The PDK used here is ASAP7 with modified .lib files: the timing, capacitance and power values were changed, while the .lef, .gds and wire RC files are unchanged. All results below are for the modified .lib, and differ from what the original PDK gives.

## config.mk

```make
export PLATFORM = asap7
export DESIGN_NAME = sdram_fifo_sched_flat
export DESIGN_NICKNAME = d
export VERILOG_FILES = /design/src/rtl/sdram_fifo_sched_if.sv /design/src/rtl/sdram_fifo_sched.sv /design/src/flat_wrapper.sv
export SDC_FILE = /design/constraint.sdc
export NUM_CORES = 1
export LEC_CHECK = 0
export ABC_AREA = 0
export ABC_CLOCK_PERIOD_IN_PS = 560
export BC_NLDM_LIB_FILES = /design/modified/asap7sc7p5t_AO_RVT_FF_nldm_211120.lib /design/modified/asap7sc7p5t_INVBUF_RVT_FF_nldm_220122.lib /design/modified/asap7sc7p5t_OA_RVT_FF_nldm_211120.lib /design/modified/asap7sc7p5t_SIMPLE_RVT_FF_nldm_211120.lib /design/modified/asap7sc7p5t_SEQ_RVT_FF_nldm_220123.lib
export BUFFER_PORTS_ARGS = -buffer_cell BUFx2_ASAP7_75t_R
export CAP_MARGIN = 20
export CORE_ASPECT_RATIO = 0.6
export CORE_MARGIN = 1
export CORE_UTILIZATION = 50
export CORNER = BC
export DETAILED_ROUTE_END_ITERATION = 10
export PLACE_DENSITY = 0.79
export SYNTH_ARGS = -nofsm -noshare
export SYNTH_HDL_FRONTEND = slang
export SYNTH_SLANG_ARGS = --single-unit
```

## constraint.sdc

```tcl
# times in ps, capacitances in fF
create_clock -name sys_clk -period 560 [get_ports sys_clk]
set_clock_uncertainty 10 [all_clocks]
set_input_delay 28 -clock sys_clk [delete_from_list [all_inputs] [get_ports sys_clk]]
set_output_delay 28 -clock sys_clk [all_outputs]
set_load 10 [all_outputs]
```

## src/rtl/sdram_fifo_sched_if.sv

```systemverilog
// Burst request/grant handshake between the FIFO scheduler (master) and the SDRAM arbiter (slave).
interface sdram_fifo_sched_if #(
  parameter int ADDR_W = 24
);
  logic              wr_req;
  logic [ADDR_W-1:0] wr_start;
  logic              wr_en;
  logic              wr_end;
  logic              rd_req;
  logic [ADDR_W-1:0] rd_start;
  logic              rd_en;
  logic              rd_end;

  modport master (
    output wr_req, wr_start, rd_req, rd_start,
    input  wr_en, wr_end, rd_en, rd_end
  );

  modport slave (
    input  wr_req, wr_start, rd_req, rd_start,
    output wr_en, wr_end, rd_en, rd_end
  );
endinterface

```

## src/rtl/sdram_fifo_sched.sv

```systemverilog
// Burst scheduler: watches the user FIFO levels, issues one write/read burst request at a time and
// manages the circular SDRAM buffer pointers plus the count of stored bursts.
module sdram_fifo_sched #(
  parameter int                 ADDR_W    = 24,
  parameter int                 FIFO_W    = 10,
  parameter logic [FIFO_W-1:0]  BURST_LEN = 10'd256,
  parameter logic [ADDR_W-1:0]  ADDR_MIN  = 24'h000000,
  parameter logic [ADDR_W-1:0]  ADDR_MAX  = 24'hFFFF00,
  parameter int                 CNT_W     = 17
) (
  input  logic              sys_clk,
  input  logic              sys_rst,
  input  logic              init_end,
  input  logic              sched_clr,
  input  logic              rd_enable,
  input  logic [FIFO_W-1:0] wfifo_level,
  input  logic [FIFO_W-1:0] rfifo_level,
  input  logic [FIFO_W-1:0] rfifo_depth,
  sdram_fifo_sched_if.master arb,
  output logic [CNT_W-1:0]  burst_cnt,
  output logic              buf_full,
  output logic              buf_empty
);

  localparam logic [ADDR_W-1:0] BURST_A  = ADDR_W'(BURST_LEN);
  localparam logic [CNT_W-1:0]  CAPACITY = CNT_W'(((ADDR_MAX - ADDR_MIN) / BURST_A) + ADDR_W'(1));

  localparam logic [2:0] S_WAIT_INIT = 3'd0;
  localparam logic [2:0] S_IDLE      = 3'd1;
  localparam logic [2:0] S_WR_REQ    = 3'd2;
  localparam logic [2:0] S_WR_RUN    = 3'd3;
  localparam logic [2:0] S_RD_REQ    = 3'd4;
  localparam logic [2:0] S_RD_RUN    = 3'd5;

  logic [2:0]        state_q, state_d;
  logic              wr_req_q, wr_req_d;
  logic              rd_req_q, rd_req_d;
  logic [ADDR_W-1:0] wr_start_q, wr_start_d;
  logic [ADDR_W-1:0] rd_start_q, rd_start_d;
  logic [CNT_W-1:0]  cnt_q, cnt_d;
  logic              full_q, full_d;
  logic              empty_q, empty_d;
  logic              last_wr_q, last_wr_d;
  logic              clr_pend_q, clr_pend_d;

  logic              wr_ok, rd_ok, in_run, end_now, clr_now;
  logic [FIFO_W-1:0] rd_room;

  always_comb begin
    state_d    = state_q;
    wr_req_d   = wr_req_q;
    rd_req_d   = rd_req_q;
    wr_start_d = wr_start_q;
    rd_start_d = rd_start_q;
    cnt_d      = cnt_q;
    last_wr_d  = last_wr_q;
    clr_pend_d = clr_pend_q;

    rd_room = rfifo_depth - rfifo_level;
    wr_ok   = (wfifo_level >= BURST_LEN) && !full_q;
    rd_ok   = rd_enable && !empty_q && (rd_room >= BURST_LEN);
    in_run  = (state_q == S_WR_RUN) || (state_q == S_RD_RUN);
    end_now = ((state_q == S_WR_RUN) && arb.wr_end) || ((state_q == S_RD_RUN) && arb.rd_end);

    case (state_q)
      S_WAIT_INIT: if (init_end) state_d = S_IDLE;
      S_IDLE: begin
        // On contention serve whichever direction was not served last.
        if (wr_ok && (!rd_ok || !last_wr_q)) begin
          state_d  = S_WR_REQ;
          wr_req_d = 1'b1;
        end else if (rd_ok) begin
          state_d  = S_RD_REQ;
          rd_req_d = 1'b1;
        end
      end
      S_WR_REQ: if (arb.wr_en) begin
        wr_req_d = 1'b0;
        state_d  = S_WR_RUN;
      end
      S_WR_RUN: if (arb.wr_end) begin
        state_d    = S_IDLE;
        wr_start_d = (wr_start_q == ADDR_MAX) ? ADDR_MIN : wr_start_q + BURST_A;
        if (!full_q) cnt_d = cnt_q + CNT_W'(1);
        last_wr_d  = 1'b1;
      end
      S_RD_REQ: if (arb.rd_en) begin
        rd_req_d = 1'b0;
        state_d  = S_RD_RUN;
      end
      S_RD_RUN: if (arb.rd_end) begin
        state_d    = S_IDLE;
        rd_start_d = (rd_start_q == ADDR_MAX) ? ADDR_MIN : rd_start_q + BURST_A;
        if (!empty_q) cnt_d = cnt_q - CNT_W'(1);
        last_wr_d  = 1'b0;
      end
      default: state_d = S_WAIT_INIT;
    endcase

    // A flush during a running burst waits for that burst to finish and then discards its update.
    clr_now = in_run ? (end_now && (clr_pend_q || sched_clr)) : sched_clr;
    if (in_run && sched_clr && !end_now) clr_pend_d = 1'b1;
    if (clr_now) begin
      state_d    = (state_q == S_WAIT_INIT) ? S_WAIT_INIT : S_IDLE;
      wr_req_d   = 1'b0;
      rd_req_d   = 1'b0;
      wr_start_d = ADDR_MIN;
      rd_start_d = ADDR_MIN;
      cnt_d      = '0;
      clr_pend_d = 1'b0;
    end

    full_d  = (cnt_d == CAPACITY);
    empty_d = (cnt_d == '0);
  end

  always_ff @(posedge sys_clk) begin
    if (sys_rst) begin
      state_q    <= S_WAIT_INIT;
      wr_req_q   <= 1'b0;
      rd_req_q   <= 1'b0;
      wr_start_q <= ADDR_MIN;
      rd_start_q <= ADDR_MIN;
      cnt_q      <= '0;
      full_q     <= 1'b0;
      empty_q    <= 1'b1;
      last_wr_q  <= 1'b0;
      clr_pend_q <= 1'b0;
    end else begin
      state_q    <= state_d;
      wr_req_q   <= wr_req_d;
      rd_req_q   <= rd_req_d;
      wr_start_q <= wr_start_d;
      rd_start_q <= rd_start_d;
      cnt_q      <= cnt_d;
      full_q     <= full_d;
      empty_q    <= empty_d;
      last_wr_q  <= last_wr_d;
      clr_pend_q <= clr_pend_d;
    end
  end

  assign arb.wr_req   = wr_req_q;
  assign arb.wr_start = wr_start_q;
  assign arb.rd_req   = rd_req_q;
  assign arb.rd_start = rd_start_q;
  assign burst_cnt    = cnt_q;
  assign buf_full     = full_q;
  assign buf_empty    = empty_q;

endmodule

```

## src/flat_wrapper.sv

```systemverilog
// flat-port wrapper written by rule: the top's interface ports become plain ports
module sdram_fifo_sched_flat 
#(
  parameter int                 ADDR_W    = 24,
  parameter int                 FIFO_W    = 10,
  parameter logic [FIFO_W-1:0]  BURST_LEN = 10'd256,
  parameter logic [ADDR_W-1:0]  ADDR_MIN  = 24'h000000,
  parameter logic [ADDR_W-1:0]  ADDR_MAX  = 24'hFFFF00,
  parameter int                 CNT_W     = 17
)
  (sys_clk, sys_rst, init_end, sched_clr, rd_enable, wfifo_level, rfifo_level, rfifo_depth, burst_cnt, buf_full, buf_empty, arb_wr_req, arb_wr_start, arb_rd_req, arb_rd_start, arb_wr_en, arb_wr_end, arb_rd_en, arb_rd_end);
  sdram_fifo_sched_if #(.ADDR_W(ADDR_W)) arb_i ();
  input  logic sys_clk;
  input  logic sys_rst;
  input  logic init_end;
  input  logic sched_clr;
  input  logic rd_enable;
  input  logic [FIFO_W-1:0] wfifo_level;
  input  logic [FIFO_W-1:0] rfifo_level;
  input  logic [FIFO_W-1:0] rfifo_depth;
  output logic [CNT_W-1:0] burst_cnt;
  output logic buf_full;
  output logic buf_empty;
  output wire logic [$bits(arb_i.wr_req)-1:0] arb_wr_req;
  output wire logic [$bits(arb_i.wr_start)-1:0] arb_wr_start;
  output wire logic [$bits(arb_i.rd_req)-1:0] arb_rd_req;
  output wire logic [$bits(arb_i.rd_start)-1:0] arb_rd_start;
  input wire logic [$bits(arb_i.wr_en)-1:0] arb_wr_en;
  input wire logic [$bits(arb_i.wr_end)-1:0] arb_wr_end;
  input wire logic [$bits(arb_i.rd_en)-1:0] arb_rd_en;
  input wire logic [$bits(arb_i.rd_end)-1:0] arb_rd_end;
  assign arb_wr_req = arb_i.wr_req;
  assign arb_wr_start = arb_i.wr_start;
  assign arb_rd_req = arb_i.rd_req;
  assign arb_rd_start = arb_i.rd_start;
  assign arb_i.wr_en = arb_wr_en;
  assign arb_i.wr_end = arb_wr_end;
  assign arb_i.rd_en = arb_rd_en;
  assign arb_i.rd_end = arb_rd_end;
  sdram_fifo_sched #(.ADDR_W(ADDR_W), .FIFO_W(FIFO_W), .BURST_LEN(BURST_LEN), .ADDR_MIN(ADDR_MIN), .ADDR_MAX(ADDR_MAX), .CNT_W(CNT_W)) u_core (.sys_clk(sys_clk), .sys_rst(sys_rst), .init_end(init_end), .sched_clr(sched_clr), .rd_enable(rd_enable), .wfifo_level(wfifo_level), .rfifo_level(rfifo_level), .rfifo_depth(rfifo_depth), .arb(arb_i), .burst_cnt(burst_cnt), .buf_full(buf_full), .buf_empty(buf_empty));
endmodule
```

## asap7_excerpts/config.mk

```make
# Some lines of asap7/config.mk
# A value set with ?= is a default, which the design's own settings replace.
export DONT_USE_CELLS          = *x1p*_ASAP7* *xp*_ASAP7*
export DONT_USE_CELLS          += SDF* ICG*
export MIN_ROUTING_LAYER       ?= M2
export MIN_CLK_ROUTING_LAYER   ?= M4
export MAX_ROUTING_LAYER       ?= M7
```

## asap7_excerpts/tech.lef

```lef
# Some lines of asap7/lef/asap7_tech_1x_201209.lef
LAYER M1
  TYPE ROUTING ;
  DIRECTION VERTICAL ;
  PITCH 0.036 ;
  WIDTH 0.018 ;
END M1
LAYER M2
  TYPE ROUTING ;
  DIRECTION HORIZONTAL ;
  WIDTH 0.018 ;
  PITCH 0.045 0.036 ;
END M2
LAYER M3
  TYPE ROUTING ;
  DIRECTION VERTICAL ;
  PITCH 0.036 ;
  WIDTH 0.018 ;
END M3
LAYER M4
  TYPE ROUTING ;
  DIRECTION HORIZONTAL ;
  PITCH 0.048 ;
  WIDTH 0.024 ;
END M4
LAYER M5
  TYPE ROUTING ;
  DIRECTION VERTICAL ;
  PITCH 0.048 ;
  WIDTH 0.024 ;
END M5
LAYER M6
  TYPE ROUTING ;
  DIRECTION HORIZONTAL ;
  PITCH 0.064 ;
  WIDTH 0.032 ;
END M6
LAYER M7
  TYPE ROUTING ;
  DIRECTION VERTICAL ;
  PITCH 0.064 ;
  WIDTH 0.032 ;
  TYPE ROUTING ;
  DIRECTION VERTICAL ;
END M7
# Some lines of asap7/lef/asap7sc7p5t_28_R_1x_220121a.lef
SITE asap7sc7p5t
  CLASS CORE ;
  SIZE 0.054 BY 0.270 ;
END asap7sc7p5t
```

## asap7_excerpts/setRC.tcl

```tcl
# Some lines of asap7/setRC.tcl
# kohm/um and fF/um, for estimates until the routed wires are extracted.
set_layer_rc -layer M2 -resistance 4.62311E-02 -capacitance 1.84542E-01
set_layer_rc -layer M3 -resistance 3.63251E-02 -capacitance 1.53955E-01
set_layer_rc -layer M4 -resistance 2.03083E-02 -capacitance 1.89434E-01
set_layer_rc -layer M5 -resistance 1.93005E-02 -capacitance 1.71593E-01
set_layer_rc -layer M6 -resistance 1.18619E-02 -capacitance 1.76146E-01
set_layer_rc -layer M7 -resistance 1.25311E-02 -capacitance 1.47030E-01
set_wire_rc -signal -resistance 3.23151E-02 -capacitance 1.73323E-01
set_wire_rc -clock -resistance 5.13971E-02 -capacitance 1.44549E-01
```

## asap7_excerpts/modified/cells.lib

```liberty
/* modified .lib (not the original values) */
/* An excerpt, not the whole library; the values are the modified ones that the flow read. It holds,
   for a selection of cell families, the type with the most instances after synthesis (run 1). It
   also covers part of the worst setup path after layout (run 1). Some of that path's arcs have
   their delay table, with only the index points near the path's slews and loads. Further tables are
   examples, with their first few index points only. Units and nominal conditions, the same in each
   file, are given once. Everything else is left out. */
/* /design/modified/asap7sc7p5t_AO_RVT_FF_nldm_211120.lib (modified) */
library (asap7sc7p5t_AO_RVT_FF_nldm_211120) {
  delay_model : table_lookup;
  capacitive_load_unit (1,ff);
  leakage_power_unit : "1pW";
  time_unit : "1ps";
  voltage_unit : "1V";
  input_threshold_pct_fall : 50;
  input_threshold_pct_rise : 50;
  nom_voltage : 0.77;
  output_threshold_pct_fall : 50;
  output_threshold_pct_rise : 50;
  slew_lower_threshold_pct_fall : 10;
  slew_lower_threshold_pct_rise : 10;
  slew_upper_threshold_pct_fall : 90;
  slew_upper_threshold_pct_rise : 90;
  lu_table_template (delay_template_7x7_x1) {
    variable_1 : input_net_transition;
    variable_2 : total_output_net_capacitance;
  }
  cell (AO21x1_ASAP7_75t_R) {
    area : 0.08748;
    leakage_power () {
      value : 59.0509;
    }
    pin (Y) {
      direction : output;
      function : "(A1 * A2) + (B)";
      max_capacitance : 46.08;
      timing () {
        related_pin : "A1";
        timing_sense : positive_unate;
        timing_type : combinational;
        cell_rise (delay_template_7x7_x1) {
          index_1 ("5, 10, 20");
          index_2 ("0.72, 1.44, 2.88");
          values ( \
            "15.751, 18.6568, 23.8614", \
            "16.8726, 19.783, 24.9807", \
            "18.7295, 21.6932, 26.9462" \
          );
        }
      }
    }
    pin (A1) {
      direction : input;
      capacitance : 0.551807;
      rise_capacitance : 0.551807;
      fall_capacitance : 0.544321;
    }
    pin (A2) {
      direction : input;
      capacitance : 0.564414;
      rise_capacitance : 0.564414;
      fall_capacitance : 0.564261;
    }
    pin (B) {
      direction : input;
      capacitance : 0.564672;
      rise_capacitance : 0.557868;
      fall_capacitance : 0.564672;
    }
  }
}
/* /design/modified/asap7sc7p5t_INVBUF_RVT_FF_nldm_220122.lib (modified) */
library (asap7sc7p5t_INVBUF_RVT_FF_nldm_211120) {
  lu_table_template (delay_template_7x7_x1) {
    variable_1 : input_net_transition;
    variable_2 : total_output_net_capacitance;
  }
  cell (BUFx2_ASAP7_75t_R) {
    area : 0.0729;
    leakage_power () {
      value : 65.2339;
    }
    pin (Y) {
      direction : output;
      function : "A";
      max_capacitance : 92.16;
      timing () {
        related_pin : "A";
        timing_sense : positive_unate;
        timing_type : combinational;
        cell_rise (delay_template_7x7_x1) {
          index_1 ("5, 10");
          index_2 ("1.44, 2.88, 5.76");
          values ( \
            "18.6078, 21.9614, 27.908", \
            "20.8438, 24.1888, 30.139" \
          );
        }
      }
    }
    pin (A) {
      direction : input;
      capacitance : 0.427011;
      rise_capacitance : 0.427011;
      fall_capacitance : 0.426762;
    }
  }
  cell (INVx1_ASAP7_75t_R) {
    area : 0.04374;
    leakage_power () {
      value : 26.093;
    }
    pin (Y) {
      direction : output;
      function : "!A";
      max_capacitance : 46.08;
    }
    pin (A) {
      direction : input;
      capacitance : 0.526461;
      rise_capacitance : 0.526432;
      fall_capacitance : 0.526461;
    }
  }
  cell (INVx2_ASAP7_75t_R) {
    area : 0.05832;
    pin (Y) {
      direction : output;
      function : "!A";
      max_capacitance : 92.16;
      timing () {
        related_pin : "A";
        timing_sense : negative_unate;
        timing_type : combinational;
        cell_fall (delay_template_7x7_x1) {
          index_1 ("80, 160");
          index_2 ("1.44, 2.88, 5.76");
          values ( \
            "19.397, 28.3896, 41.9893", \
            "23.3016, 35.2127, 53.4139" \
          );
        }
      }
    }
    pin (A) {
      direction : input;
      capacitance : 1.01675;
      rise_capacitance : 1.01601;
      fall_capacitance : 1.01675;
    }
  }
}
/* /design/modified/asap7sc7p5t_OA_RVT_FF_nldm_211120.lib (modified) */
library (asap7sc7p5t_OA_RVT_FF_nldm_211120) {
  lu_table_template (delay_template_7x7_x1) {
    variable_1 : input_net_transition;
    variable_2 : total_output_net_capacitance;
  }
  cell (OA211x2_ASAP7_75t_R) {
    area : 0.11664;
    leakage_power () {
      value : 69.2181;
    }
    pin (Y) {
      direction : output;
      function : "(A1 * B * C) + (A2 * B * C)";
      max_capacitance : 92.16;
      timing () {
        related_pin : "A1";
        timing_sense : positive_unate;
        timing_type : combinational;
        cell_rise (delay_template_7x7_x1) {
          index_1 ("5, 10, 20");
          index_2 ("1.44, 2.88, 5.76");
          values ( \
            "24.7795, 28.4717, 34.5697", \
            "26.5967, 30.1664, 36.2938", \
            "30.0955, 33.7518, 39.8561" \
          );
        }
      }
    }
    pin (A1) {
      direction : input;
      capacitance : 0.427521;
      rise_capacitance : 0.423945;
      fall_capacitance : 0.427521;
    }
    pin (A2) {
      direction : input;
      capacitance : 0.450631;
      rise_capacitance : 0.450353;
      fall_capacitance : 0.450631;
    }
    pin (B) {
      direction : input;
      capacitance : 0.345243;
      rise_capacitance : 0.345243;
      fall_capacitance : 0.33993;
    }
    pin (C) {
      direction : input;
      capacitance : 0.353336;
      rise_capacitance : 0.353336;
      fall_capacitance : 0.346922;
    }
  }
}
/* /design/modified/asap7sc7p5t_SIMPLE_RVT_FF_nldm_211120.lib (modified) */
library (asap7sc7p5t_SIMPLE_RVT_FF_nldm_250407) {
  lu_table_template (delay_template_7x7) {
    variable_1 : input_net_transition;
    variable_2 : total_output_net_capacitance;
  }
  power_lut_template (power_template_7x7) {
    variable_1 : input_transition_time;
    variable_2 : total_output_net_capacitance;
  }
  cell (AND2x2_ASAP7_75t_R) {
    area : 0.08748;
    pin (Y) {
      direction : output;
      function : "(A * B)";
      max_capacitance : 92.16;
      timing () {
        related_pin : "B";
        timing_sense : positive_unate;
        timing_type : combinational;
        cell_rise (delay_template_7x7) {
          index_1 ("5, 10");
          index_2 ("1.44, 2.88, 5.76");
          values ( \
            "19.5005, 22.8658, 28.652", \
            "21.4499, 24.8006, 30.6048" \
          );
        }
      }
    }
    pin (A) {
      direction : input;
      capacitance : 0.605114;
      rise_capacitance : 0.605114;
      fall_capacitance : 0.593033;
    }
    pin (B) {
      direction : input;
      capacitance : 0.617402;
      rise_capacitance : 0.616469;
      fall_capacitance : 0.617402;
    }
  }
  cell (AND3x1_ASAP7_75t_R) {
    area : 0.08748;
    cell_leakage_power : 47.7169;
    leakage_power () {
      value : 47.7169;
    }
    pin (Y) {
      direction : output;
      function : "(A * B * C)";
      max_capacitance : 46.08;
      internal_power () {
        related_pin : "C";
        rise_power (power_template_7x7) {
          index_1 ("5, 10");
          index_2 ("0.72, 1.44, 2.88");
          values ( \
            "0.372989, 0.383118, 0.395341", \
            "0.36199, 0.37201, 0.384271" \
          );
        }
      }
    }
    pin (A) {
      direction : input;
      capacitance : 0.699055;
      rise_capacitance : 0.698092;
      fall_capacitance : 0.699055;
    }
    pin (B) {
      direction : input;
      capacitance : 0.655318;
      rise_capacitance : 0.655318;
      fall_capacitance : 0.643365;
    }
    pin (C) {
      direction : input;
      capacitance : 0.690596;
      rise_capacitance : 0.690596;
      fall_capacitance : 0.677821;
    }
  }
  cell (NAND2x1_ASAP7_75t_R) {
    area : 0.08748;
    cell_leakage_power : 51.116;
    leakage_power () {
      value : 51.116;
    }
    pin (Y) {
      direction : output;
      function : "(!A) + (!B)";
      max_capacitance : 46.08;
      timing () {
        related_pin : "A";
        timing_sense : negative_unate;
        timing_type : combinational;
        cell_rise (delay_template_7x7) {
          index_1 ("5, 10, 20");
          index_2 ("0.72, 1.44, 2.88");
          values ( \
            "8.84063, 11.1232, 15.5602", \
            "10.7091, 13.0053, 17.4726", \
            "14.0155, 16.7476, 21.391" \
          );
        }
      }
    }
    pin (A) {
      direction : input;
      capacitance : 0.992662;
      rise_capacitance : 0.992662;
      fall_capacitance : 0.961685;
    }
    pin (B) {
      direction : input;
      capacitance : 0.994106;
      rise_capacitance : 0.992625;
      fall_capacitance : 0.994106;
    }
  }
  cell (NOR2x1_ASAP7_75t_R) {
    area : 0.08748;
    cell_leakage_power : 27.065;
    leakage_power () {
      value : 27.065;
    }
    pin (Y) {
      direction : output;
      function : "(!A * !B)";
      max_capacitance : 46.08;
      timing () {
        related_pin : "A";
        timing_sense : negative_unate;
        timing_type : combinational;
        cell_rise (delay_template_7x7) {
          index_1 ("5, 10");
          index_2 ("0.72, 1.44, 2.88");
          values ( \
            "8.10003, 10.3552, 14.766", \
            "9.55497, 11.8821, 16.315" \
          );
        }
      }
    }
    pin (A) {
      direction : input;
      capacitance : 1.25286;
      rise_capacitance : 1.21066;
      fall_capacitance : 1.25286;
    }
    pin (B) {
      direction : input;
      capacitance : 1.26982;
      rise_capacitance : 1.26982;
      fall_capacitance : 1.26756;
    }
  }
  cell (OR3x1_ASAP7_75t_R) {
    area : 0.08748;
    cell_leakage_power : 62.6138;
    leakage_power () {
      value : 62.6138;
    }
    pin (Y) {
      direction : output;
      function : "(A) + (B) + (C)";
      max_capacitance : 46.08;
      timing () {
        related_pin : "C";
        timing_sense : positive_unate;
        timing_type : combinational;
        cell_fall (delay_template_7x7) {
          index_1 ("10, 20, 40");
          index_2 ("2.88, 5.76");
          values ( \
            "39.2632, 49.8259", \
            "41.6841, 52.2559", \
            "45.6286, 56.3499" \
          );
        }
      }
    }
    pin (A) {
      direction : input;
      capacitance : 0.483734;
      rise_capacitance : 0.483734;
      fall_capacitance : 0.482826;
    }
    pin (B) {
      direction : input;
      capacitance : 0.453758;
      rise_capacitance : 0.44508;
      fall_capacitance : 0.453758;
    }
    pin (C) {
      direction : input;
      capacitance : 0.478238;
      rise_capacitance : 0.468541;
      fall_capacitance : 0.478238;
    }
  }
  cell (OR4x1_ASAP7_75t_R) {
    area : 0.10206;
    pin (Y) {
      direction : output;
      function : "(A) + (B) + (C) + (D)";
      max_capacitance : 46.08;
      timing () {
        related_pin : "D";
        timing_sense : positive_unate;
        timing_type : combinational;
        cell_fall (delay_template_7x7) {
          index_1 ("10, 20, 40");
          index_2 ("1.44, 2.88");
          values ( \
            "41.6816, 48.4055", \
            "43.8468, 50.5704", \
            "47.3329, 54.1534" \
          );
        }
      }
    }
    pin (A) {
      direction : input;
      capacitance : 0.486128;
      rise_capacitance : 0.486128;
      fall_capacitance : 0.484981;
    }
    pin (B) {
      direction : input;
      capacitance : 0.454097;
      rise_capacitance : 0.445587;
      fall_capacitance : 0.454097;
    }
    pin (C) {
      direction : input;
      capacitance : 0.453127;
      rise_capacitance : 0.443753;
      fall_capacitance : 0.453127;
    }
    pin (D) {
      direction : input;
      capacitance : 0.466528;
      rise_capacitance : 0.456336;
      fall_capacitance : 0.466528;
    }
  }
  cell (TIELOx1_ASAP7_75t_R) {
    area : 0.04374;
    cell_leakage_power : 1.01739;
    leakage_power () {
      value : 1.01739;
    }
    pin (L) {
      direction : output;
      function : "0";
    }
  }
  cell (XNOR2x2_ASAP7_75t_R) {
    area : 0.16038;
    cell_leakage_power : 72.5516;
    leakage_power () {
      value : 72.5516;
    }
    pin (Y) {
      direction : output;
      function : "(A * B) + (!A * !B)";
      max_capacitance : 92.16;
      timing () {
        related_pin : "B";
        timing_sense : non_unate;
        timing_type : combinational;
        cell_rise (delay_template_7x7) {
          index_1 ("20, 40");
          index_2 ("1.44, 2.88, 5.76");
          values ( \
            "28.2835, 30.9105, 35.6317", \
            "32.4614, 35.0912, 39.8148" \
          );
        }
      }
      internal_power () {
        related_pin : "B";
        rise_power (power_template_7x7) {
          index_1 ("5, 10, 20");
          index_2 ("1.44, 2.88");
          values ( \
            "1.07626, 1.09324", \
            "1.06598, 1.08195", \
            "1.05974, 1.07603" \
          );
        }
      }
    }
    pin (A) {
      direction : input;
      capacitance : 1.00648;
      rise_capacitance : 1.00052;
      fall_capacitance : 1.00648;
    }
    pin (B) {
      direction : input;
      capacitance : 0.943336;
      rise_capacitance : 0.943336;
      fall_capacitance : 0.853942;
    }
  }
}
/* /design/modified/asap7sc7p5t_SEQ_RVT_FF_nldm_220123.lib (modified) */
library (asap7sc7p5t_SEQ_RVT_FF_nldm_220123) {
  lu_table_template (delay_template_7x7) {
    variable_1 : input_net_transition;
    variable_2 : total_output_net_capacitance;
  }
  power_lut_template (passive_power_template_7x1) {
    variable_1 : input_transition_time;
  }
  cell (DFFHQNx1_ASAP7_75t_R) {
    area : 0.2916;
    leakage_power () {
      value : 108.503;
    }
    pin (QN) {
      direction : output;
      function : "IQN";
      max_capacitance : 46.08;
      timing () {
        related_pin : "CLK";
        timing_sense : non_unate;
        timing_type : rising_edge;
        cell_rise (delay_template_7x7) {
          index_1 ("10, 20");
          index_2 ("2.88, 5.76, 11.52");
          values ( \
            "51.5645, 62.2549, 80.9414", \
            "54.6047, 65.2729, 83.9426" \
          );
        }
      }
    }
    pin (CLK) {
      direction : input;
      capacitance : 0.443708;
      rise_capacitance : 0.439832;
      fall_capacitance : 0.443708;
      internal_power () {
        when : "(!D * !QN)";
        fall_power (passive_power_template_7x1) {
          index_1 ("5, 10");
          values ( \
            "0.47446, 0.47063" \
          );
        }
      }
    }
    pin (D) {
      direction : input;
      capacitance : 0.528147;
      rise_capacitance : 0.528147;
      fall_capacitance : 0.526368;
    }
    ff (IQN,IQNN) {
      clocked_on : "CLK";
      next_state : "!D";
    }
  }
}
```

# results with the modified .lib
* Use of the excerpt's cells after synthesis (run 1)
** Instances and area
- INVx1 :: number 81, area 3.543 um2
- DFFHQNx1 :: number 58, area 16.913 um2
- AND3x1 :: number 44, area 3.849 um2
- BUFx2 :: number 42, area 3.062 um2
- NAND2x1 :: number 39, area 3.412 um2
- OR3x1 :: number 35, area 3.062 um2
- XNOR2x2 :: number 26, area 4.170 um2
- NOR2x1 :: number 24, area 2.100 um2
- AO21x1 :: number 19, area 1.662 um2
- AND2x2 :: number 17, area 1.487 um2
- OR4x1 :: number 15, area 1.531 um2
- OA211x2 :: number 12, area 1.400 um2
- INVx2 :: number 1, area 0.058 um2
- TIELOx1 :: number 1, area 0.044 um2
- other types (22) :: number 101, area 12.801 um2
- total :: number 515, area 59.093 um2

* Slew, load and delay along the final worst setup path (run 1)
Loads are pin plus wire capacitance. Wire resistance can move a delay away from a plain table lookup.
** Launch
- Kind :: register to register
- Clock arrival at the launching flip-flop :: 64.6 ps
** Arcs
- DFFHQNx1 :: timing arc CLK to QN, edge in and out rise to rise, wire delay to the input 0.0 ps, slew at the input 19.8 ps, load capacitance 10.50 fF, cell delay 79.8 ps
- INVx2 :: timing arc A to Y, edge in and out rise to fall, wire delay to the input 2.1 ps, slew at the input 84.3 ps, load capacitance 5.50 fF, cell delay 41.0 ps
- OR4x1 :: timing arc C to Y, edge in and out fall to fall, wire delay to the input 0.7 ps, slew at the input 56.1 ps, load capacitance 3.54 fF, cell delay 60.1 ps
- OR3x1 :: timing arc B to Y, edge in and out fall to fall, wire delay to the input 0.4 ps, slew at the input 36.9 ps, load capacitance 3.96 fF, cell delay 50.2 ps
- OR4x1 :: timing arc D to Y, edge in and out fall to fall, wire delay to the input 0.5 ps, slew at the input 36.8 ps, load capacitance 2.87 fF, cell delay 53.3 ps
- OR5x1 :: timing arc E to Y, edge in and out fall to fall, wire delay to the input 0.4 ps, slew at the input 31.0 ps, load capacitance 3.22 fF, cell delay 63.4 ps
- OR3x1 :: timing arc C to Y, edge in and out fall to fall, wire delay to the input 0.5 ps, slew at the input 36.0 ps, load capacitance 3.19 fF, cell delay 45.8 ps
- XNOR2x2 :: timing arc B to Y, edge in and out fall to rise, wire delay to the input 0.3 ps, slew at the input 30.7 ps, load capacitance 0.75 fF, cell delay 29.3 ps
- AND2x2 :: timing arc B to Y, edge in and out rise to rise, wire delay to the input 0.1 ps, slew at the input 8.5 ps, load capacitance 0.64 fF, cell delay 19.0 ps
** End of the path
- Arrival :: 511.3 ps
- Required time :: 606.0 ps
- Path slack :: 94.7 ps

# results with the modified .lib
==> reports/qor.txt, run 1 <==
R2R Path Start -> u_core.state_q[1]
Async SR Flop Fraction -> 0%
clock root buffer master -> BUFx4
Worst Setup Slack post-DPL -> 95.61 ps
clk buf depth -> 2
CTS tree -> built
worst hold path startpoint -> arb_wr_en
Slowest-stage cell, CP -> DFFHQNx1
worst hold path class -> primary input to flip-flop
number of nets in the layout -> 627
VDD IR max -> 1.089 mV
first-pass GRT wire length -> 1963 um
r2r setup slk -> 95 ps
total clock sinks -> 58
drt pass-1 iters -> 4
Crit. End Element -> flip-flop
Final Instance Area -> 66.48 um^2
Layout Utilization -> 58.69%
Vias/cell -> 7.086
register area share after synthesis -> 28.62%
Final ANT Viol Nets -> 0
antenna cells -> 0
final WL -> 1204 um
starting density of the core -> 52.16%
Most used DFF post-synth -> DFFHQNx1
core area -> 113.3 um^2
Fill cells -> 615
Crit path max-delay family -> simple AND/OR/NAND/NOR gates
setup TNS -> 0 ps
synth warn -> 1
via count -> 4627
share of layout cells above drive strength 1 -> 34.74%
gr ovfl total -> 0
Final min period -> 465.3 ps
Port Buf Inserts -> 83
RSZ-0062 raised after global routing -> false
Crit path arrival time -> 511 ps
largest net degree at the start of global routing -> 23
fin crit share -> 83.09%
Slew HR -> 58.21%
CP Class -> flip-flop to flip-flop
P_leak -> 30.14 nW
measured slew at the worst slew-check pin -> 133.7 ps
number of library cell types mapped by synthesis -> 36
routed len/inst -> 1.844 um
Initial DRC Count -> 159
Slew Limit Fails -> 0
Setup crit start kind -> flip-flop
Cell Area, Placed -> 64.49 um^2
max incr delay on CP -> 80 ps
Clock Latency Late Sink -> 65 ps
Worst path depth -> 8
Max Freq -> 2149 MHz
Fin. Hold Viols -> 0
area grow syn2layout -> 12.51%
die area -> 167.1 um^2
Die Width -> 16.03 um
H-tree depth -> 3
CP Cell Sequence -> INVx2 -> OR4x1 -> OR3x1 -> OR4x1 -> OR5x1 -> OR3x1 -> XNOR2x2 -> AND2x2
hold depth -> 4
CP max FO -> 14
cell row count -> 30
synthesized area -> 59.09 um^2
R2R Path End -> u_core.arb.rd_start[22]
GRT Overall Usage -> 8.838%
number of global-route vias before repair -> 4355
Die Y -> 10.42 um
DPL Wire Length -> 967.2 um
Buf/Inv on CP -> 1
max-cap check violation count -> 0
cell count after synthesis -> 515
total power -> 0.2580 mW
CTS clk-pin slew, worst paths -> 20 ps
Post-route DRC -> 0
Setup Fix Bufs, Post-CTS -> 0
Reg2Reg Depth -> 8
number of setup violations in the final report -> 0
FF+latch count, synth -> 58
cts hold-fix bufs -> 6
status -> finished, final reports clean
worst setup margin -> 94.67 ps
syn avg cell area -> 0.1147 um^2
RePlAce Congestion -> 0.5801
Inserted Clock Buffers -> 9
Worst EP required -> 606 ps
post-cts resize count -> 0
Top Ports -> 108
most frequent cells in the layout -> BUFx2 (89), INVx1 (81), DFFHQNx1 (58), AND3x1 (44), NAND2x1 (39)
most common cell after layout, fill and taps aside -> BUFx2
worst hold endpoint -> u_core.arb.wr_req
power density over the cells -> 3880 mW/mm^2
==> logic make-up after synthesis <==
group | synth area share, %
other | 0.07402
DFF | 28.62
xor gates and xnor gates | 8.167
and+or+nand+nor | 34.00
AOI/OAI and AO/OA | 17.59
buffers and inverters | 11.55
==> metal layers <==
metal,GRT usage (%),up-vias,wire (um)
M2,21.48,2339,493
M1,-,1858,-
M3,15.14,361,496
M6,0,0,0
M4,3.969,69,163
M5,2.785,0,51
M7,0,-,0
==> per-stage QoR <==
step	cells	hold WS, ps
global route	653	0.6769
global placement	631	46.83
floorplan	530	33.19
finish	653	3.758
detailed placement	631	47.26
CTS	653	1.834
==> cell type report <==
type                       instances  area, um^2  share of cell area, %
multi-input combinational        330       35.31                  53.11
sequential                        58       16.91                  25.44
timing repair buffer              90       6.576                  9.890
inverter                          83       3.674                  5.526
tap                               60       1.750                  2.632
clock buffer                      13       1.341                  2.018
tie                               16      0.6998                  1.053
clock inverter                     3      0.2187                 0.3289
==> flip-flops by register name, summed over array words and instances, names as in the netlist <==
register             count
u_core.arb.rd_start     16
u_core.arb.wr_req        1
u_core.clr_pend_q        1
u_core.last_wr_q         1
u_core.arb.wr_start     16
u_core.burst_cnt        17
u_core.buf_full          1
u_core.buf_empty         1
u_core.arb.rd_req        1
u_core.state_q           3
==> how the worst max path moves through the flow <==
stage / from / endpoint / slack [ps]
after global routing: u_core.state_q[1] / u_core.arb.rd_start[22] / 83
after detailed placement: u_core.state_q[1] / u_core.arb.rd_start[22] / 96
final: u_core.state_q[1] / u_core.arb.rd_start[22] / 95
after floorplan: u_core.state_q[2] / u_core.arb.wr_start[23] / 145
after CTS: u_core.state_q[1] / u_core.arb.rd_start[22] / 98
after global placement: u_core.state_q[1] / u_core.arb.rd_start[22] / 104
==> cells in the mapped netlist, drive strengths merged (2+ instances only) <==
| cell | count | area (um^2) |
|---|---|---|
| OR4 | 15 | 1.531 |
| BUF | 43 | 3.149 |
| AOI21 | 6 | 0.6998 |
| AND4 | 11 | 1.123 |
| XNOR2 | 27 | 4.345 |
| NAND2 | 39 | 3.412 |
| AO32 | 3 | 0.3499 |
| OR2 | 14 | 1.225 |
| DFFHQN | 58 | 16.91 |
| OR3 | 35 | 3.062 |
| NOR2 | 24 | 2.100 |
| AO22 | 3 | 0.3937 |
| AO31 | 5 | 1.166 |
| AND3 | 44 | 3.849 |
| OA211 | 12 | 1.400 |
| AND2 | 17 | 1.487 |
| OA21 | 12 | 1.225 |
| AO21 | 19 | 1.662 |
| XOR2 | 3 | 0.4811 |
| AND5 | 6 | 0.6998 |
| OAI21 | 10 | 1.166 |
| INV | 83 | 3.674 |
| OR5 | 11 | 1.283 |
| OAI22 | 2 | 0.2916 |
| OA31 | 6 | 1.312 |
==> power by group <==
part / total [mW] / switching, mW / internal [mW]
sequential: 0.103 / 0.00149 / 0.101
clock: 0.106 / 0.0497 / 0.0565
combinational: 0.0490 / 0.0295 / 0.0196
==> worst min-delay path, cell delays in order <==
cell and delay [ps]:
BUFx2 14, BUFx2 20, AOI21x1 9, OA21x2 21
(Power assumes the default switching activity.)
==> run 2: changes to the inputs <==
--- a/config.mk
+++ b/config.mk
@@ -6,7 +6,7 @@
 export NUM_CORES = 1
 export LEC_CHECK = 0
 export ABC_AREA = 0
-export ABC_CLOCK_PERIOD_IN_PS = 560
+export ABC_CLOCK_PERIOD_IN_PS = 450
 export BC_NLDM_LIB_FILES = /design/modified/asap7sc7p5t_AO_RVT_FF_nldm_211120.lib /design/modified/asap7sc7p5t_INVBUF_RVT_FF_nldm_220122.lib /design/modified/asap7sc7p5t_OA_RVT_FF_nldm_211120.lib /design/modified/asap7sc7p5t_SIMPLE_RVT_FF_nldm_211120.lib /design/modified/asap7sc7p5t_SEQ_RVT_FF_nldm_220123.lib
 export BUFFER_PORTS_ARGS = -buffer_cell BUFx2_ASAP7_75t_R
 export CAP_MARGIN = 20
==> constraint.sdc (replaced) <==
# times in ps, capacitances in fF
create_clock -name sys_clk -period 450 [get_ports sys_clk]
set_clock_uncertainty 10 [all_clocks]
set_input_delay 22.5 -clock sys_clk [delete_from_list [all_inputs] [get_ports sys_clk]]
set_output_delay 22.5 -clock sys_clk [all_outputs]
set_load 10 [all_outputs]
# results with the modified .lib
==> run 2 against run 1 <==
Net effect:
- sequential share of layout area fell by 0.27 points
- global-route usage increased by 0.11 points
- worst hold slack lost 0.92 ps
- sequential cell count unchanged
- critical path depth did not move
- combinational power up 30%
- via count rose by 0.78%
- cell count is 0.77% higher
- utilization increased by 0.63 points
- die area did not move
- power increased by 31%
- sequential power rose by 22%
- critical path type unchanged
- highest routed layer unchanged
==> reports/qor.txt, run 2 (same netlist as run 1, synthesis figures left out) <==
clk buf depth -> 2 (unchanged)
Largest register FFs -> 17 (unchanged)
sequential standard cell area -> 16.91 um^2 (unchanged)
starting density of the core -> 52.16% (unchanged)
Setup crit start kind -> flip-flop
measured slew at the worst slew-check pin -> 133.8 ps (+0.02165 ps)
internal power -> 0.2296 mW (+29%)
Die Width -> 16.03 um (unchanged)
CP Cell Sequence -> BUFx3 -> OR4x1 -> OR3x1 -> OR4x1 -> OR5x1 -> OR3x1 -> XNOR2x2 -> AND2x2
status -> finished, final reports clean
CP max FO -> 13 (-1)
Inserted Clock Buffers -> 9 (unchanged)
setup TNS -> 0 ps (unchanged)
Slowest-stage cell, CP -> OR5x1
DR WL M3 -> 530 um (+6.9%)
CP Class -> flip-flop to flip-flop
Slew HR -> 58.20% (about the same)
Top Ports -> 108 (unchanged)
post-cts resize count -> 0 (unchanged)
multi-input logic area -> 35.31 um^2 (unchanged)
CTS tree -> built
Slew Limit Fails -> 0 (unchanged)
Flop pwr share -> 37.3% (-2.5 points)
M2 Routed Length -> 494 um (+0.20%)
via count -> 4663 (+0.78%)
Fin. Hold Viols -> 0 (unchanged)
gr ovfl total -> 0 (unchanged)
RePlAce Congestion -> 0.5855 (+0.93%)
Initial DRC Count -> 97 (-39%)
number of nets in the layout -> 632 (+0.80%)
M4 WL -> 170 um (+4.3%)
GRT Overall Usage -> 8.953% (+0.11 points)
Crit. End Element -> flip-flop
H-tree depth -> 3 (unchanged)
clock root buffer master -> BUFx4
CTS clk-pin slew, worst paths -> 22 ps (+2 ps)
Clock Latency Late Sink -> 66 ps (about the same)
Fill cells -> 619 (+0.65%)
Buf/Inv on CP -> 1 (unchanged)
power density over the cells -> 5048 mW/mm^2 (+30%)
area grow syn2layout -> 13.72%
worst setup margin -> 30.39 ps (-64.29 ps)
Final min period -> 419.6 ps (-45.71 ps)
Layout Utilization -> 59.32% (+0.63 points)
fin crit share -> 93.25% (+10 points)
max-cap check violation count -> 0 (unchanged)
Gate power share -> 18.8% (-0.2 points)
most common cell after layout, fill and taps aside -> BUFx2
share of layout cells above drive strength 1 -> 35.28% (+0.55 points)
Crit path arrival time -> 467 ps (-45 ps)
total clock sinks -> 58 (unchanged)
most frequent cells in the layout -> BUFx2 (90), INVx1 (81), DFFHQNx1 (58), AND3x1 (44), NAND2x1 (39)
Vias/cell -> 7.087 (about the same)
Port Buf Inserts -> 83 (unchanged)
first-pass GRT wire length -> 1970 um (+0.36%)
largest net degree at the start of global routing -> 23 (unchanged)
drt pass-1 iters -> 3 (-1)
cell row count -> 30 (unchanged)
antenna cells -> 0 (unchanged)
number of setup violations in the final report -> 0 (unchanged)
Switching Fraction -> 32.29% (+1.1 points)
Setup Fix Bufs, Post-CTS -> 0 (unchanged)
worst hold path class -> primary input to flip-flop
final WL -> 1240 um (+3.0%)
core area -> 113.3 um^2 (unchanged)
RSZ-0062 raised after global routing -> false
max incr delay on CP -> 64 ps (-16 ps)
Max Freq -> 2383 MHz (+11%)
VDD IR max -> 1.888 mV (+73%)
routed len/inst -> 1.884 um (+2.2%)
die area -> 167.1 um^2 (unchanged)
Crit path max-delay family -> simple AND/OR/NAND/NOR gates
Final ANT Viol Nets -> 0 (unchanged)
Sw Pwr -> 0.1095 mW (+36%)
Worst EP required -> 497 ps (-109 ps)
part of the power in the clock network -> 44.0% (+2.8 points)
P_leak -> 30.87 nW (+2.4%)
Die Y -> 10.42 um (unchanged)
Worst Setup Slack post-DPL -> 29.81 ps (-65.80 ps)
number of global-route vias before repair -> 4341 (-0.32%)
Post-route DRC -> 0 (unchanged)
DPL Wire Length -> 989.2 um (+2.3%)
[run 2: cell count changes in the layout (fill, tap and decap cells not counted)]
cell,before,now
BUFx4,12,9
BUFx3,1,4
INVx3,4,2
INVx5,0,1
BUFx6f,0,1
BUFx2,89,90
INVx4,0,3
BUFx16f,0,1
[run 2: tightest hold or removal path, cell delays in order]
cell	delay (ps)
BUFx2	15
BUFx2	20
INVx1	9
OA21x2	21
NOR2x1	7
[run 2: final cells by class]
class                      instances  share of cell area [%]
clock inverter                     5                  0.6509
multi-input combinational        330                   52.55
tap                               60                   2.604
tie                               16                   1.041
sequential                        58                   25.17
timing repair buffer              95                   10.50
clock buffer                      11                   2.018
inverter                          83                   5.468
[run 2: routing by layer]
metal | share of wire, % | vias up | track usage, %
M1 | - | 1867 | -
M2 | 40 | 2385 | 21.37
M3 | 43 | 355 | 15.99
M4 | 14 | 56 | 3.737
M5 | 3.5 | 0 | 2.736
M6 | 0 | 0 | 0
M7 | 0 | - | 0
[run 2: power by group through the flow]
stage          Clock, mW  Combinational, mW  Sequential (mW)
5_1_grt            0.157             0.0661            0.126
6_report           0.149             0.0637            0.126
2_1_floorplan          0             0.0530            0.132
4_1_cts            0.150             0.0635            0.126
3_5_place_dp           0             0.0621            0.132
3_3_place_gp           0             0.0609            0.132
[run 2: repair_timing]
action	4_1_cts	5_1_grt
setup endpoints to repair	0	0
hold buffers	7	0
hold endpoints to repair	9	0
[run 2: worst paths after layout]
kind | startpoint | end | cells after the start | slack, ps
setup / recovery | u_core.state_q[2] | u_core.arb.rd_start[22] | 8 | 30
hold / removal | sched_clr | u_core.clr_pend_q | 5 | 3
setup reg to reg | u_core.state_q[2] | u_core.arb.rd_start[22] | 8 | 30
hold reg to reg | u_core.arb.wr_start[21] | u_core.arb.wr_start[22] | 2 | 46
[run 2: metrics by stage]
| step | hold slack [ps] | area [um^2] | std cells | power (mW) |
|---|---|---|---|---|
| detailed placement | 47.24 | 64.90 | 635 | 0.1937 |
| global route | 1.503 | 67.20 | 658 | 0.3498 |
| global placement | 46.51 | 64.90 | 635 | 0.1925 |
| finish | 2.833 | 67.20 | 658 | 0.3392 |
| CTS | 1.514 | 67.20 | 658 | 0.3401 |
| floorplan | 27.69 | 59.75 | 530 | 0.1846 |
==> run 3: changes to the inputs <==
--- a/config.mk
+++ b/config.mk
@@ -5,7 +5,7 @@
 export SDC_FILE = /design/constraint.sdc
 export NUM_CORES = 1
 export LEC_CHECK = 0
-export ABC_AREA = 0
+export ABC_AREA = 1
 export ABC_CLOCK_PERIOD_IN_PS = 450
 export BC_NLDM_LIB_FILES = /design/modified/asap7sc7p5t_AO_RVT_FF_nldm_211120.lib /design/modified/asap7sc7p5t_INVBUF_RVT_FF_nldm_220122.lib /design/modified/asap7sc7p5t_OA_RVT_FF_nldm_211120.lib /design/modified/asap7sc7p5t_SIMPLE_RVT_FF_nldm_211120.lib /design/modified/asap7sc7p5t_SEQ_RVT_FF_nldm_220123.lib
 export BUFFER_PORTS_ARGS = -buffer_cell BUFx2_ASAP7_75t_R
@@ -15,7 +15,7 @@
 export CORE_UTILIZATION = 50
 export CORNER = BC
 export DETAILED_ROUTE_END_ITERATION = 10
-export PLACE_DENSITY = 0.79
+export PLACE_DENSITY = 0.78
 export SYNTH_ARGS = -nofsm -noshare
 export SYNTH_HDL_FRONTEND = slang
 export SYNTH_SLANG_ARGS = --single-unit
# results with the modified .lib
==> run 3 against run 2 <==
Net effect:
- clock power grew 15%
- via count rose by 13%
- critical endpoint is now u_core.buf_empty
- combinational power up 8.9%
- power increased by 8.8%
- synthesized cell count up 22%
- worst hold slack better by 4.2 ps
- highest routed layer unchanged
- utilization is 1.5 points lower
==> reports/qor.txt, run 3 <==
Inserted Clock Buffers -> 9 (unchanged)
Fill cells -> 741 (+20%)
R2R Path End -> u_core.buf_empty
Initial DRC Count -> 82 (-15%)
Die Width -> 17.22 um (+7.4%)
number of library cell types mapped by synthesis -> 36 (unchanged)
Fin. Hold Viols -> 0 (unchanged)
H-tree depth -> 3 (unchanged)
top cell type's share of synthesized area -> 24.34% (-4.3 points)
Crit. End Element -> flip-flop
FF+latch count, synth -> 58 (unchanged)
routed len/inst -> 1.848 um (-2.0%)
core area -> 135.2 um^2 (+19%)
number of nets in the layout -> 749 (+19%)
M3 Use GR -> 17.67% (+1.7 points)
cell count after synthesis -> 627 (+22%)
GR Layer Usage M2 -> 22.27% (+0.90 points)
Setup Fix Bufs, Post-CTS -> 0 (unchanged)
CP Class -> flip-flop to flip-flop
hold depth -> 5 (unchanged)
cts hold-fix bufs -> 8 (+1)
most frequent cell on the critical path -> NAND2x1
clock root buffer master -> BUFx4
number of global-route vias before repair -> 5010 (+15%)
first-pass GRT wire length -> 2351 um (+19%)
Slew HR -> 55.28% (-2.9 points)
Final ANT Viol Nets -> 0 (unchanged)
cell row count -> 33 (+10%)
worst hold path startpoint -> arb_rd_en
max-cap check violation count -> 0 (unchanged)
GRT busiest layer -> M2
largest net degree at the start of global routing -> 25 (+8.7%)
Async SR Flop Fraction -> 0% (unchanged)
CTS clk-pin slew, worst paths -> 24 ps (+2 ps)
measured slew at the worst slew-check pin -> 143.1 ps (+9.341 ps)
clk buf depth -> 2 (unchanged)
drt pass-1 iters -> 4 (+1)
Final min period -> 403.4 ps (-16.24 ps)
post-synth top area cell -> DFFHQNx1
synth warn -> 1 (unchanged)
CP max FO -> 14 (+1)
number of setup violations in the final report -> 0 (unchanged)
r2r setup slk -> 47 ps (+16 ps)
most frequent cells in the layout -> INVx1 (101), BUFx2 (91), NAND2x1 (90), NOR2x1 (66), DFFHQNx1 (58)
Largest register FFs -> 17 (unchanged)
CP Cell Sequence -> INVx2 -> NAND2x2 -> INVx1 -> BUFx3 -> AND2x2 -> AO21x1 -> NAND2x1 -> NAND2x1 -> NAND2x1 -> NAND2x1 -> NOR3x1 -> NAND3x1 -> AOI21x1
Clock Latency Late Sink -> 67 ps (+2 ps)
total clock sinks -> 58 (unchanged)
share of layout cells above drive strength 1 -> 26.29% (-9.0 points)
Die Y -> 11.13 um (+6.8%)
max incr delay on CP -> 66 ps (+3 ps)
worst setup margin -> 46.62 ps (+16.24 ps)
P_leak -> 35.44 nW (+15%)
DR WL M3 -> 648 um (+22%)
VDD IR max -> 1.369 mV (-27%)
Slew Limit Fails -> 0 (unchanged)
worst hold path class -> primary input to flip-flop
multi-input logic area -> 44.05 um^2 (+25%)
Max Freq -> 2479 MHz (+4.0%)
Vias/cell -> 6.762 (-4.6%)
syn avg cell area -> 0.1108 um^2 (-3.4%)
register area share after synthesis -> 24.34% (-4.3 points)
power density over the cells -> 4718 mW/mm^2 (-6.5%)
M4 Resource Use GR -> 3.013% (-0.72 points)
Slowest-stage cell, CP -> DFFHQNx1
Worst EP required -> 493 ps (-4 ps)
Post-synth top cells -> INVx1 (101), NAND2x1 (90), NOR2x1 (66)
most common cell after layout, fill and taps aside -> INVx1
Layout Utilization -> 57.83% (-1.5 points)
M4 WL -> 154 um (-9.4%)
R2R Path Start -> u_core.state_q[0]
most frequent cell after synthesis -> INVx1
Reg2Reg Depth -> 13 (+5)
Top Ports -> 108 (unchanged)
synth top area cells -> DFFHQNx1 (24%), NAND2x1 (11%), NOR2x1 (8.3%), NAND3x1 (7.2%), INVx1 (6.4%)
Hold Worst Slack -> 7.021 ps (+4.188 ps)
post-cts resize count -> 0 (unchanged)
DPL Wire Length -> 1166 um (+18%)
Crit path arrival time -> 446 ps (-20 ps)
starting density of the core -> 51.39% (-0.78 points)
sequential standard cell area -> 16.91 um^2 (unchanged)
Port Buf Inserts -> 83 (unchanged)
fin crit share -> 89.64% (-3.6 points)
gr ovfl total -> 0 (unchanged)
GRT Overall Usage -> 9.373% (+0.42 points)
via count -> 5281 (+13%)
Worst Setup Slack post-DPL -> 50.55 ps (+20.74 ps)
setup TNS -> 0 ps (unchanged)
M2 Routed Length -> 588 um (+19%)
status -> finished, final reports clean
CTS tree -> built
worst hold endpoint -> u_core.arb.rd_req
RePlAce Congestion -> 0.5661 (-3.3%)
Setup crit start kind -> flip-flop
die area -> 191.6 um^2 (+15%)
Post-route DRC -> 0 (unchanged)
final WL -> 1443 um (+16%)
antenna cells -> 0 (unchanged)
RSZ-0062 raised after global routing -> false
Most used DFF post-synth -> DFFHQNx1
synthesized area -> 69.47 um^2 (+18%)
area grow syn2layout -> 12.55%
run 3: cell count changes after synthesis, moves of 23 or more:
cell     previous run  this run
AOI21x1             6        34
XNOR2x2            26         3
OR3x1              35         2
NAND2x1            39        90
NAND3x1             1        31
OAI21x1            10        35
NOR2x1             24        66
run 3: worst max path at each step:
stage,startpoint,to,slack [ps],cells past startpoint
after CTS,u_core.state_q[2],u_core.buf_empty,55,14
after global placement,u_core.state_q[0],u_core.buf_empty,58,12
after detailed placement,u_core.state_q[2],u_core.buf_empty,51,13
final,u_core.state_q[0],u_core.buf_empty,47,13
after global routing,u_core.state_q[2],u_core.buf_empty,36,13
after floorplan,u_core.burst_cnt[5],u_core.buf_empty,79,14
run 3: report_power, final:
part | leakage [nW] | switching (mW) | internal [mW]
clock | 1.33 | 0.0768 | 0.0952
sequential | 6.86 | 0.00146 | 0.126
combinational | 27.2 | 0.0450 | 0.0244
run 3: routing by layer:
metal | vias to the layer above | part of all wire, %
M1 | 2107 | -
M2 | 2746 | 41
M3 | 365 | 45
M4 | 63 | 11
M5 | 0 | 3.6
M6 | 0 | 0
M7 | - | 0
run 3: stage by stage:
| step | instance area (um^2) | instances | power, mW |
|---|---|---|---|
| 2_1_floorplan | 70.13 | 642 | 0.1936 |
| 3_3_place_gp | 75.32 | 757 | 0.1997 |
| 3_5_place_dp | 75.32 | 757 | 0.2008 |
| 4_1_cts | 78.19 | 781 | 0.3701 |
| 5_1_grt | 78.19 | 781 | 0.3791 |
| 6_report | 78.19 | 781 | 0.3689 |
run 3: worst max-delay path, delay by kind of cell, from the launching register on:
family / cells / cell delay [ps]
simple gates: 8 / 159
buf+inv: 3 / 108
flops: 1 / 66
compound gates: 2 / 36
run 3: layout make-up:
type	count	area share, %
Inverter	113	6.936
Tap cell	66	2.461
Timing Repair Buffer	94	8.820
Clock inverter	5	0.9323
Clock buffer	11	1.995
Multi-Input combinational cell	418	56.33
Sequential cell	58	21.63
Tie cell	16	0.8950
run 3: cells by family (layout without fill, tap and decap cells):
family	Yosys count	after routing	synth area share [%]
and+or+nand+nor	279	279	40.40
buffers and inverters	150	223	12.19
AOI/OAI and AO/OA	122	122	19.08
DFF	58	58	24.34
xor gates and xnor gates	17	17	3.924
other	1	16	0.06296
